**src/rtl/aes_round_scheduler.sv**
```systemverilog
// Sequences the shared AES round datapath between the key loader and the USB encrypt path.
// Edge-detects both slow request levels, arbitrates key-first and steps rounds 0..NUM_ROUNDS.
module aes_round_scheduler #(
   parameter int unsigned NUM_ROUNDS = 10
) (
   input  logic                                clk,
   input  logic                                rst,
   input  logic                                key_req,
   input  logic                                data_req,
   input  logic                                core_ready,
   output logic                                load,
   output logic                                op_sel,
   output logic                                round_en,
   output logic [$clog2(NUM_ROUNDS+1)-1:0]     round_num,
   output logic                                key_ack,
   output logic                                data_ack,
   output logic                                key_valid,
   output logic                                busy,
   output logic                                overrun
);

   localparam int unsigned RW = $clog2(NUM_ROUNDS + 1);

   typedef enum logic [1:0] {
      ST_IDLE   = 2'd0,
      ST_LOAD   = 2'd1,
      ST_ROUND  = 2'd2,
      ST_FINISH = 2'd3
   } state_t;

   state_t          state_q;
   logic [RW-1:0]   cnt_q;
   logic            key_prev_q, data_prev_q;
   logic            key_pend_q, data_pend_q;
   logic            key_valid_q, op_sel_q, load_q, busy_q;
   logic            key_ack_q, data_ack_q, overrun_q;

   logic            key_rise_c, data_rise_c, key_clr_c, data_clr_c, last_round_c;
   logic            key_pend_d, data_pend_d, overrun_d;

   // A rise coinciding with its own FINISH clear re-queues the job instead of flagging overrun.
   always_comb begin
      key_rise_c   = key_req  & ~key_prev_q;
      data_rise_c  = data_req & ~data_prev_q;
      key_clr_c    = (state_q == ST_FINISH) & ~op_sel_q;
      data_clr_c   = (state_q == ST_FINISH) &  op_sel_q;
      key_pend_d   = key_rise_c  | (key_pend_q  & ~key_clr_c);
      data_pend_d  = data_rise_c | (data_pend_q & ~data_clr_c);
      overrun_d    = (key_rise_c  & key_pend_q  & ~key_clr_c) |
                     (data_rise_c & data_pend_q & ~data_clr_c);
      last_round_c = (cnt_q == RW'(NUM_ROUNDS));
   end

   always_ff @(posedge clk) begin
      if (rst) begin
         state_q     <= ST_IDLE;
         cnt_q       <= '0;
         key_prev_q  <= 1'b0;
         data_prev_q <= 1'b0;
         key_pend_q  <= 1'b0;
         data_pend_q <= 1'b0;
         key_valid_q <= 1'b0;
         op_sel_q    <= 1'b0;
         load_q      <= 1'b0;
         busy_q      <= 1'b0;
         key_ack_q   <= 1'b0;
         data_ack_q  <= 1'b0;
         overrun_q   <= 1'b0;
      end else begin
         key_prev_q  <= key_req;
         data_prev_q <= data_req;
         key_pend_q  <= key_pend_d;
         data_pend_q <= data_pend_d;
         overrun_q   <= overrun_d;
         load_q      <= 1'b0;
         key_ack_q   <= 1'b0;
         data_ack_q  <= 1'b0;
         case (state_q)
            ST_IDLE: begin
               // Key jobs win; an encrypt job waits until an expanded key exists.
               if (key_pend_q) begin
                  state_q     <= ST_LOAD;
                  op_sel_q    <= 1'b0;
                  load_q      <= 1'b1;
                  busy_q      <= 1'b1;
                  cnt_q       <= '0;
                  key_valid_q <= 1'b0;
               end else if (data_pend_q && key_valid_q) begin
                  state_q  <= ST_LOAD;
                  op_sel_q <= 1'b1;
                  load_q   <= 1'b1;
                  busy_q   <= 1'b1;
                  cnt_q    <= '0;
               end
            end
            ST_LOAD: state_q <= ST_ROUND;
            ST_ROUND: begin
               if (core_ready) begin
                  if (last_round_c) begin
                     state_q    <= ST_FINISH;
                     key_ack_q  <= ~op_sel_q;
                     data_ack_q <=  op_sel_q;
                  end else begin
                     cnt_q <= cnt_q + RW'(1);
                  end
               end
            end
            ST_FINISH: begin
               state_q <= ST_IDLE;
               busy_q  <= 1'b0;
               if (!op_sel_q) key_valid_q <= 1'b1;
            end
            default: state_q <= ST_IDLE;
         endcase
      end
   end

   // Round pulse follows the core's same-cycle ready so a stall costs exactly one cycle.
   assign round_en  = (state_q == ST_ROUND) & core_ready;
   assign round_num = cnt_q;
   assign load      = load_q;
   assign op_sel    = op_sel_q;
   assign key_ack   = key_ack_q;
   assign data_ack  = data_ack_q;
   assign key_valid = key_valid_q;
   assign busy      = busy_q;
   assign overrun   = overrun_q;

endmodule

```
**config.mk**
```make
export PLATFORM = ihp-sg13g2
export DESIGN_NAME = aes_round_scheduler
export DESIGN_NICKNAME = d
export VERILOG_FILES = /design/src/rtl/aes_round_scheduler.sv
export SDC_FILE = /design/constraint.sdc
export NUM_CORES = 1
export LEC_CHECK = 0
export BUFFER_PORTS_ARGS = -buffer_cell sg13g2_buf_2
export CORE_AREA = 30 30 93 96
export CTS_CLUSTER_SIZE = 6
export DETAILED_ROUTE_END_ITERATION = 7
export DIE_AREA = 0 0 123 126
export PLACE_DENSITY_LB_ADDON = 0.25
export RECOVER_POWER = 50
export SKIP_LAST_GASP = 1
export SYNTH_ARGS = -nofsm -noshare
export SYNTH_HDL_FRONTEND = slang
export SYNTH_SLANG_ARGS = --single-unit
```
**constraint.sdc**
```tcl
create_clock -name clk -period 1.4 [get_ports clk]
set_input_delay 0.14 -clock clk [delete_from_list [all_inputs] [get_ports clk]]
set_output_delay 0.14 -clock clk [all_outputs]
set_load 0.005 [all_outputs]
```
==> impl_metrics.csv, run 1 <==
group,metric,value,unit
cts,cts-buffers-inserted,5,
min_path,hold-path-endpoint,"key_prev_q",
synthesis,ys_types,23,
min_path,whs_path_depth,2,
power,leakagePower,139,nW
setup_path,crit_chain,"nand3b_1 -> o21ai_1 -> a221oi_1 -> nor3_1",
layout,final_common_cell,"buf_1",
synthesis,seq_area_frac_synth,0.549,
drt,ant_nets,0,
place,place_congestion,0.497,
layout,mostFrequentLayoutCells,"buf_1, dfrbpq_1, tiehi",
global_routing,grt_pass1_vias,688,
setup_path,worst-path-buf-inv,0,
floorplan,core,4010,sq um
setup_path,worst-setup-path-type,"reg2reg",
synthesis,synth_top_area_frac,0.549,
sta,tns,0,ns
place,hpwl,2090,microns
sta,skew,0.00634,ns
status,status,"finished, final reports clean",
global_routing,track_usage,0.0247,
sta,period_share,0.696,
drt,dr.pass1.iters,4,
job,drv_cap,0,
global_routing,grt.overflow.total,0,
layout,instances_no_fill,134,
setup_path,worstSetupStartpoint,"round_num[2]",
floorplan,ios,17,
place,placedCellCount,126,
power,power.density,517,nW/um^2
global_routing,grt_use_metal2,0.0657,
setup_path,critical-path-top-delay-family,"compound AO/OA/AOI/OAI gates",
sta,slew_headroom,0.936,
setup_path,start_kind,"register",
synthesis,synth.area.top_cells,"dfrbpq_1, nor2_1, a21oi_1, o21ai_1, nand3_1",
setup_path,r2r.worst_path.cells,4,
sta,tightest_slew,0.160,ns
global_routing,antenna_found_initial,0,
setup_path,cp_slowest_stage_delay,0.25,ns
synthesis,syn_area_per_cell,16.7,sq um
layout,fin_nets,138,
global_routing,grt_max_degree,9,
floorplan,die_x,123,microns
cts,cts_tree,"done",
setup_path,endpoint_kind,"register",
cts,cts_num_sinks,17,
drt,drt_iter0_markers,60,
power,p_sw,0.000158,W
min_path,hold_class,"in2reg",
power,p_clk_frac,0.194,
synthesis,synth_cells,91,
sta,final.min_clock_period,0.974,ns
cts,root_buffer,"buf_2",
sta,rsz0062_at_grt,"false",
global_routing,grtUsagemetal4,0,
synthesis,synthesis.area,1520,sq um
sta,fmax,1030,MHz
power,netSwitchingFraction,0.168,
power,vdd_drop_max,2410,uV
power,seq_power_share,0.732,
power,pwr-share-comb,0.074,
floorplan,initial_core_util,0.378,
floorplan,tapCellCount,0,
cts,cts_resized,0,
floorplan,rows,17,
cts,cts_max_level,2,
global_routing,busiest_layer,"Metal2",
setup_path,r2r-end,"round_num[3]",
floorplan,die-area,15500,sq um
drt,routed_wl,2590,microns
power,p_int,0.000786,W
cts,clk_path_buf_depth,2,
synthesis,synth-seq-cells,17,
sta,setup_viol,0,
drt,wire_per_inst,19.3,microns
setup_path,required,1.45,ns
cts,clk_pin_slew,0.06,ns
setup_path,r2r-start,"round_num[2]",
layout,drive_gt1_frac,0.0821,
synthesis,synth_top_area_cell,"dfrbpq_1",
setup_path,worstPathMaxFanout,8,
setup_path,worstPathArrival,1.03,ns
global_routing,grt_use_metal3,0.0367,
global_routing,grt_pass1_wl,4070,microns
sta,slew_violations,0,
sta,drv_fanout,0,
setup_path,critPathSlowestCell,"dfrbpq_1",
cts,clk_latency,0.19,ns
drt,dr_total_vias,698,
drt,avgViaCountPerCell,5.21,
floorplan,die_h,126,microns
cts,cts_hold_buf,0,
setup_path,reg2reg_slack,0.43,ns
layout,diodes,0,
layout,area_growth,20.3,%
drt,drc_errors,0,
min_path,hold_start,"key_req",
cts,postCtsSetupBuffers,0,
layout,largest_reg_flops,4,
layout,nFillCells,263,
synthesis,synth_warnings,1,
place,io_buffer_count,16,
sta,hold_violations,0,
[cells by family (layout without fill, tap and decap cells)]
group | after synthesis | count (layout) | share of synthesized area
XOR/XNOR | 1 | 1 | 0.00957
buffers and inverters | 10 | 37 | 0.0514
AO/OA/AOI/OAI | 22 | 22 | 0.149
flip-flops | 17 | 17 | 0.549
other | 1 | 17 | 0.00479
AND/OR/NAND/NOR | 40 | 40 | 0.236
[cell usage after synthesis, drive strengths merged]
cell type	n
nand2b	3
buf	4
nand3b	3
dfrbpq	17
and2	4
tiehi	1
xnor2	1
or2	2
nor4	1
nor2	9
nand3	5
nand2	5
inv	6
a21o	1
nor2b	4
or3	1
nand4	1
nor3	2
a221oi	3
a22oi	4
o21ai	7
a21oi	7
[power groups by stage]
stage | clock network, W | registers, W | logic, W
finish | 0.000184 | 0.000691 | 0.0000695
global route | 0.000214 | 0.000692 | 0.0000793
CTS | 0.000192 | 0.000691 | 0.0000729
detailed placement | 0 | 0.000702 | 0.0000725
global placement | 0 | 0.000702 | 0.0000725
floorplan | 0 | 0.000699 | 0.0000461
[layout make-up]
class                   count  area, sq um  area share
flip-flops and latches     17          833       0.456
clock buffers               5         45.4      0.0249
clock inverters             3         16.3     0.00895
tie cells                  17          123      0.0676
repair buffers             23          176      0.0964
multi-input cells          63          599       0.328
inverters                   6         32.7      0.0179
[layer usage]
| metal | routed length, microns | up-vias |
|---|---|---|
| Metal1 | - | 395 |
| Metal2 | 1390 | 285 |
| Metal3 | 1110 | 16 |
| Metal4 | 83 | 2 |
| Metal5 | 1 | - |
[worst register-to-register path: stages, from the launching register on]
cell	delay [ns]
dfrbpq_1	0.25
nand3b_1	0.19
o21ai_1	0.17
a221oi_1	0.13
nor3_1	0.11
[worst max-delay path by stage]
stage,cells after the start,endpoint
after global placement,4,round_num[3]
after floorplan,5,round_num[3]
after CTS,4,round_num[3]
after detailed placement,4,round_num[3]
final,4,round_num[3]
after global routing,4,round_num[3]
[through the flow]
stage                     setup WS, ns  hold slack, ns  power, W  instance area, sq um  utilization
after floorplan                  0.514           0.193  0.000745                  1630            -
after CTS                        0.424          0.0841  0.000956                  1850        0.460
final                            0.426           0.113  0.000945                  1830        0.455
after global routing             0.340          0.0981  0.000985                  1830        0.455
after detailed placement         0.459           0.286  0.000774                  1780        0.445
after global placement           0.499           0.286  0.000774                  1780        0.445
Note: power is estimated with default switching activity, not from simulation.
==> run 2: changes to the inputs <==
- clock period: 1.4 -> 0.9 ns (I/O delays scaled with it)
==> run 2 against run 1 <==
Worst hold slack lost 0.064 ns. Register-to-register slack worse by 0.39 ns. Fmax rose by 12%. Die area is the same. Flip-flop and latch count unchanged. Non-clock buffer count grew 14. Critical endpoint is now data_ack. Largest cell class unchanged.
==> impl_metrics.csv, run 2 (synthesis gave the netlist of run 1 again) <==
group,metric,value,unit
cts,root_buffer,"buf_2",
setup_path,worstPathMaxFanout,2,
global_routing,track_usage,0.0267,
drt,wire_per_inst,20.0,microns
place,hpwl,2280,microns
setup_path,endpoint_kind,"register",
setup_path,worst-setup-path-type,"reg2reg",
place,placedCellCount,133,
floorplan,die-area,15500,sq um
layout,mostFrequentLayoutCells,"buf_1, tiehi, buf_2",
sta,tns,0,ns
floorplan,initial_core_util,0.378,
min_path,hold_class,"in2reg",
sta,setup_viol,0,
sta,drv_fanout,0,
global_routing,grt_pass1_vias,756,
cts,clk_latency,0.20,ns
layout,design_area,1960,sq um
sta,tightest_slew,0.168,ns
layout,nFillCells,261,
floorplan,die_x,123,microns
cts,clk_path_buf_depth,2,
sta,period_share,0.966,
place,io_buffer_count,16,
setup_path,required,0.97,ns
drt,drc_errors,0,
floorplan,die_h,126,microns
cts,cts-buffers-inserted,5,
job,drv_cap,0,
cts,cts_max_level,2,
sta,slew_violations,0,
global_routing,grt_pass1_wl,4490,microns
status,status,"finished, final reports clean",
place,place_congestion,0.498,
cts,cts_num_sinks,17,
place,placed_area,1840,sq um
layout,fin_nets,152,
power,leakagePower,132,nW
sta,rsz0062_at_grt,"true",
sta,fmax,1150,MHz
layout,final_util,0.489,
sta,slew_headroom,0.933,
setup_path,start_kind,"register",
drt,dr_total_vias,769,
global_routing,grt.overflow.total,0,
power,power.density,765,nW/um^2
cts,clk_pin_slew,0.07,ns
floorplan,tapCellCount,0,
layout,largest_reg_flops,4,
power,vdd_drop_max,6040,uV
drt,ant_nets,0,
layout,multi_input_area,617,sq um
layout,final_common_cell,"buf_1",
drt,avgViaCountPerCell,5.20,
layout,ff_latch_area,838,sq um
layout,area_growth,29.2,%
layout,instances_no_fill,148,
global_routing,grt_max_degree,9,
drt,routed_wl,2960,microns
layout,drive_gt1_frac,0.149,
drt,dr.pass1.iters,4,
sta,hold_violations,0,
floorplan,ios,17,
sta,skew,0.0140,ns
sta,final.min_clock_period,0.869,ns
cts,cts_tree,"done",
global_routing,antenna_found_initial,0,
floorplan,core,4010,sq um
drt,drt_iter0_markers,89,
floorplan,rows,17,
layout,diodes,0,
setup_path,worstPathArrival,0.94,ns
==> run 2: cell count changes in the layout (fill, tap and decap cells not counted), sizes merged <==
cell,previous run,this run
buf,28,42
==> run 2: routing by layer <==
metal   track usage  wire length, microns  share of wire
Metal5            0                     0              0
Metal4            0                   113          0.038
Metal3       0.0421                  1240           0.42
Metal2       0.0678                  1600           0.54
==> run 2: worst paths after layout <==
path,startpoint,endpoint,slack (ns),depth (start not counted)
setup / recovery,round_num[2],data_ack,0.03,5
hold / removal,rst,round_num[0],0.05,2
setup reg to reg,round_num[2],data_ack,0.03,5
hold reg to reg,op_sel,data_ack,0.32,1
==> run 2: layout make-up <==
cell class / instances / share of cell area
Sequential cell: 17 / 0.428
Multi-Input combinational cell: 63 / 0.315
Timing Repair Buffer: 37 / 0.146
Tie cell: 17 / 0.0630
Clock buffer: 5 / 0.0231
Inverter: 6 / 0.0167
Clock inverter: 3 / 0.00833
==> run 2: per-stage QoR <==
stage | worst slack, ns | total power [W] | hold slack (ns)
after CTS | 0.0131 | 0.00151 | 0.0384
after global placement | 0.0143 | 0.00121 | 0.255
after detailed placement | 0.0103 | 0.00121 | 0.255
final | 0.0310 | 0.00150 | 0.0491
after floorplan | 0.0141 | 0.00116 | 0.143
after global routing | -0.0329 | 0.00156 | 0.0320
==> run 2: worst max-delay path: stages, from the launching register on <==
cell and delay [ns]:
dfrbpq_1 0.18, nand3b_1 0.12, buf_1 0.12, nor4_2 0.10, nor2b_2 0.14, and2_1 0.09
==> run 2: timing repair <==
item,4_1_cts,5_1_grt
pin swaps,1,4
gates resized for setup,2,5
setup endpoints to repair,3,6
hold buffers,0,0
setup buffers,1,6
hold endpoints to repair,0,0
==> run 2: power breakdown <==
part           total (W)  internal [W]  switching (W)
Sequential       0.00108       0.00106      0.0000176
Clock           0.000298      0.000120       0.000178
Combinational   0.000124     0.0000528      0.0000707
Total            0.00150       0.00123       0.000266
==> run 3: changes to the inputs <==
- CORE_AREA: 30 30 93 96 -> 18 18 81 84
- DIE_AREA: 0 0 123 126 -> 0 0 99 102
- PLACE_DENSITY_LB_ADDON: 0.25 -> 0.1
==> run 3 against run 2 <==
Non-clock buffer count grew 2. Final area rose by 1.2%. First-iteration DRC count decreased by 61%. Combinational power about the same. Worst hold slack better by 0.010 ns. Global-route usage is 1.5 points higher. Sequential power hardly changed. Core utilization is 0.59 points higher. Via count up 0.26%. Critical path type unchanged.
==> impl_metrics.csv, run 3 (synthesis gave the netlist of run 1 again) <==
group,metric,value,unit
global_routing,grt_use_metal2,0.101,
sta,hold_violations,0,
power,pwr-share-comb,0.083,
setup_path,critPathSlowestCell,"dfrbpq_2",
min_path,whs_path_depth,2,
setup_path,r2r-start,"round_num[2]",
layout,mostFrequentLayoutCells,"buf_1, tiehi, buf_2",
cts,root_buffer,"buf_2",
sta,fmax,1160,MHz
global_routing,grtUsagemetal4,0,
global_routing,grt.overflow.total,0,
drt,routed_wl,2820,microns
layout,fin_nets,154,
min_path,hold-path-endpoint,"key_prev_q",
drt,avgViaCountPerCell,5.14,
cts,cts_max_level,2,
layout,area_growth,30.7,%
floorplan,tapCellCount,0,
global_routing,grt_max_degree,9,
sta,final.min_clock_period,0.865,ns
drt,dr_total_vias,771,
global_routing,grt_pass1_vias,743,
sta,skew,0.00942,ns
min_path,hold_class,"in2reg",
setup_path,crit_chain,"nand3b_1 -> buf_2 -> buf_1 -> or3_2 -> a21oi_1",
layout,final_common_cell,"buf_1",
status,status,"finished, final reports clean",
setup_path,worstPathArrival,0.94,ns
cts,cts_num_sinks,17,
floorplan,die-area,10100,sq um
global_routing,busiest_layer,"Metal2",
drt,wire_per_inst,18.8,microns
setup_path,required,0.97,ns
sta,tightest_slew,0.163,ns
min_path,hold_start,"key_req",
drt,ant_nets,0,
floorplan,die_h,102,microns
floorplan,rows,17,
power,p_clk_frac,0.200,
sta,period_share,0.961,
setup_path,worst-setup-path-type,"reg2reg",
sta,setup_viol,0,
place,placedCellCount,135,
place,io_buffer_count,16,
setup_path,endpoint_kind,"register",
power,p_sw,0.000270,W
drt,dr.pass1.iters,4,
setup_path,cp_slowest_stage_delay,0.20,ns
global_routing,track_usage,0.0414,
setup_path,r2r-end,"state_q[0]",
power,netSwitchingFraction,0.180,
drt,drt_iter0_markers,35,
layout,instances_no_fill,150,
layout,diodes,0,
sta,rsz0062_at_grt,"true",
place,placed_area,1850,sq um
power,power.total,0.00150,W
power,vdd_drop_max,7190,uV
cts,clk_path_buf_depth,2,
cts,clk_pin_slew,0.06,ns
layout,nFillCells,260,
sta,hold_ws,0.0595,ns
job,drv_cap,0,
setup_path,worstPathMaxFanout,2,
cts,clk_latency,0.19,ns
setup_path,r2r.worst_path.cells,5,
power,seq_power_share,0.716,
layout,largest_reg_flops,4,
floorplan,ios,17,
global_routing,antenna_found_initial,0,
floorplan,die_x,99,microns
place,place_congestion,0.452,
sta,slew_headroom,0.935,
power,p_int,0.00123,W
global_routing,grt_pass1_wl,4450,microns
power,power.density,759,nW/um^2
setup_path,reg2reg_slack,0.03,ns
floorplan,initial_core_util,0.378,
setup_path,critical-path-top-delay-family,"simple AND/OR/NAND/NOR gates",
setup_path,worst-path-buf-inv,2,
power,leakagePower,130,nW
layout,design_area,1980,sq um
sta,slew_violations,0,
cts,cts_tree,"done",
cts,cts-buffers-inserted,5,
setup_path,start_kind,"register",
place,hpwl,2160,microns
sta,drv_fanout,0,
layout,drive_gt1_frac,0.173,
drt,drc_errors,0,
global_routing,grt_use_metal3,0.0680,
floorplan,core,4010,sq um
-- run 3: cell types whose count changed in the layout (fill, tap and decap cells not counted) --
| cell | before | now |
|---|---|---|
| buf_2 | 15 | 17 |
| nand2_1 | 5 | 4 |
| nand2_2 | 0 | 1 |
| dfrbpq_1 | 14 | 13 |
| dfrbpq_2 | 3 | 4 |
-- run 3: how the worst max path moves through the flow --
stage            startpoint      endpoint  slack, ns  cells past startpoint
2_1_floorplan  round_num[1]  round_num[3]       0.01                      5
3_3_place_gp   round_num[0]  round_num[2]       0.06                      4
3_5_place_dp   round_num[0]  round_num[2]       0.02                      4
4_1_cts        round_num[2]       key_ack      0.008                      5
5_1_grt        round_num[2]       key_ack      -0.04                      5
6_report       round_num[2]    state_q[0]       0.03                      5
-- run 3: metrics by stage --
step	utilization	TNS, ns	worst slack (ns)
floorplan	-	0	0.0141
global placement	0.462	0	0.0575
detailed placement	0.462	0	0.0152
CTS	0.478	0	0.00840
global route	0.495	-0.118	-0.0392
finish	0.495	0	0.0348
-- run 3: timing repair --
item,4_1_cts,5_1_grt
resized for setup,2,6
setup buffers,0,7
pin swaps,0,1
setup endpoints to repair,2,7
endpoints found under the hold margin,0,0
hold buffers,0,0
-- run 3: routing by layer --
metal   routed length (microns)  vias up
Metal1                        -      429
Metal2                     1490      332
Metal3                     1280       10
Metal4                       48        0
Metal5                        0        -
-- run 3: power groups by stage --
stage	Combinational [W]	Clock [W]	Sequential [W]
final	0.000125	0.000301	0.00108
after CTS	0.000118	0.000310	0.00108
after floorplan	0.0000717	0	0.00109
after detailed placement	0.000118	0	0.00109
after global routing	0.000143	0.000350	0.00108
after global placement	0.000116	0	0.00109
-- run 3: final cells by class --
cell class | instances | area [sq um] | share of cell area
Sequential cell | 17 | 840 | 0.424
Multi-Input combinational cell | 63 | 621 | 0.313
Timing Repair Buffer | 39 | 305 | 0.154
Tie cell | 17 | 123 | 0.0622
Clock buffer | 5 | 45.4 | 0.0229
Inverter | 6 | 32.7 | 0.0165
Clock inverter | 3 | 16.3 | 0.00823
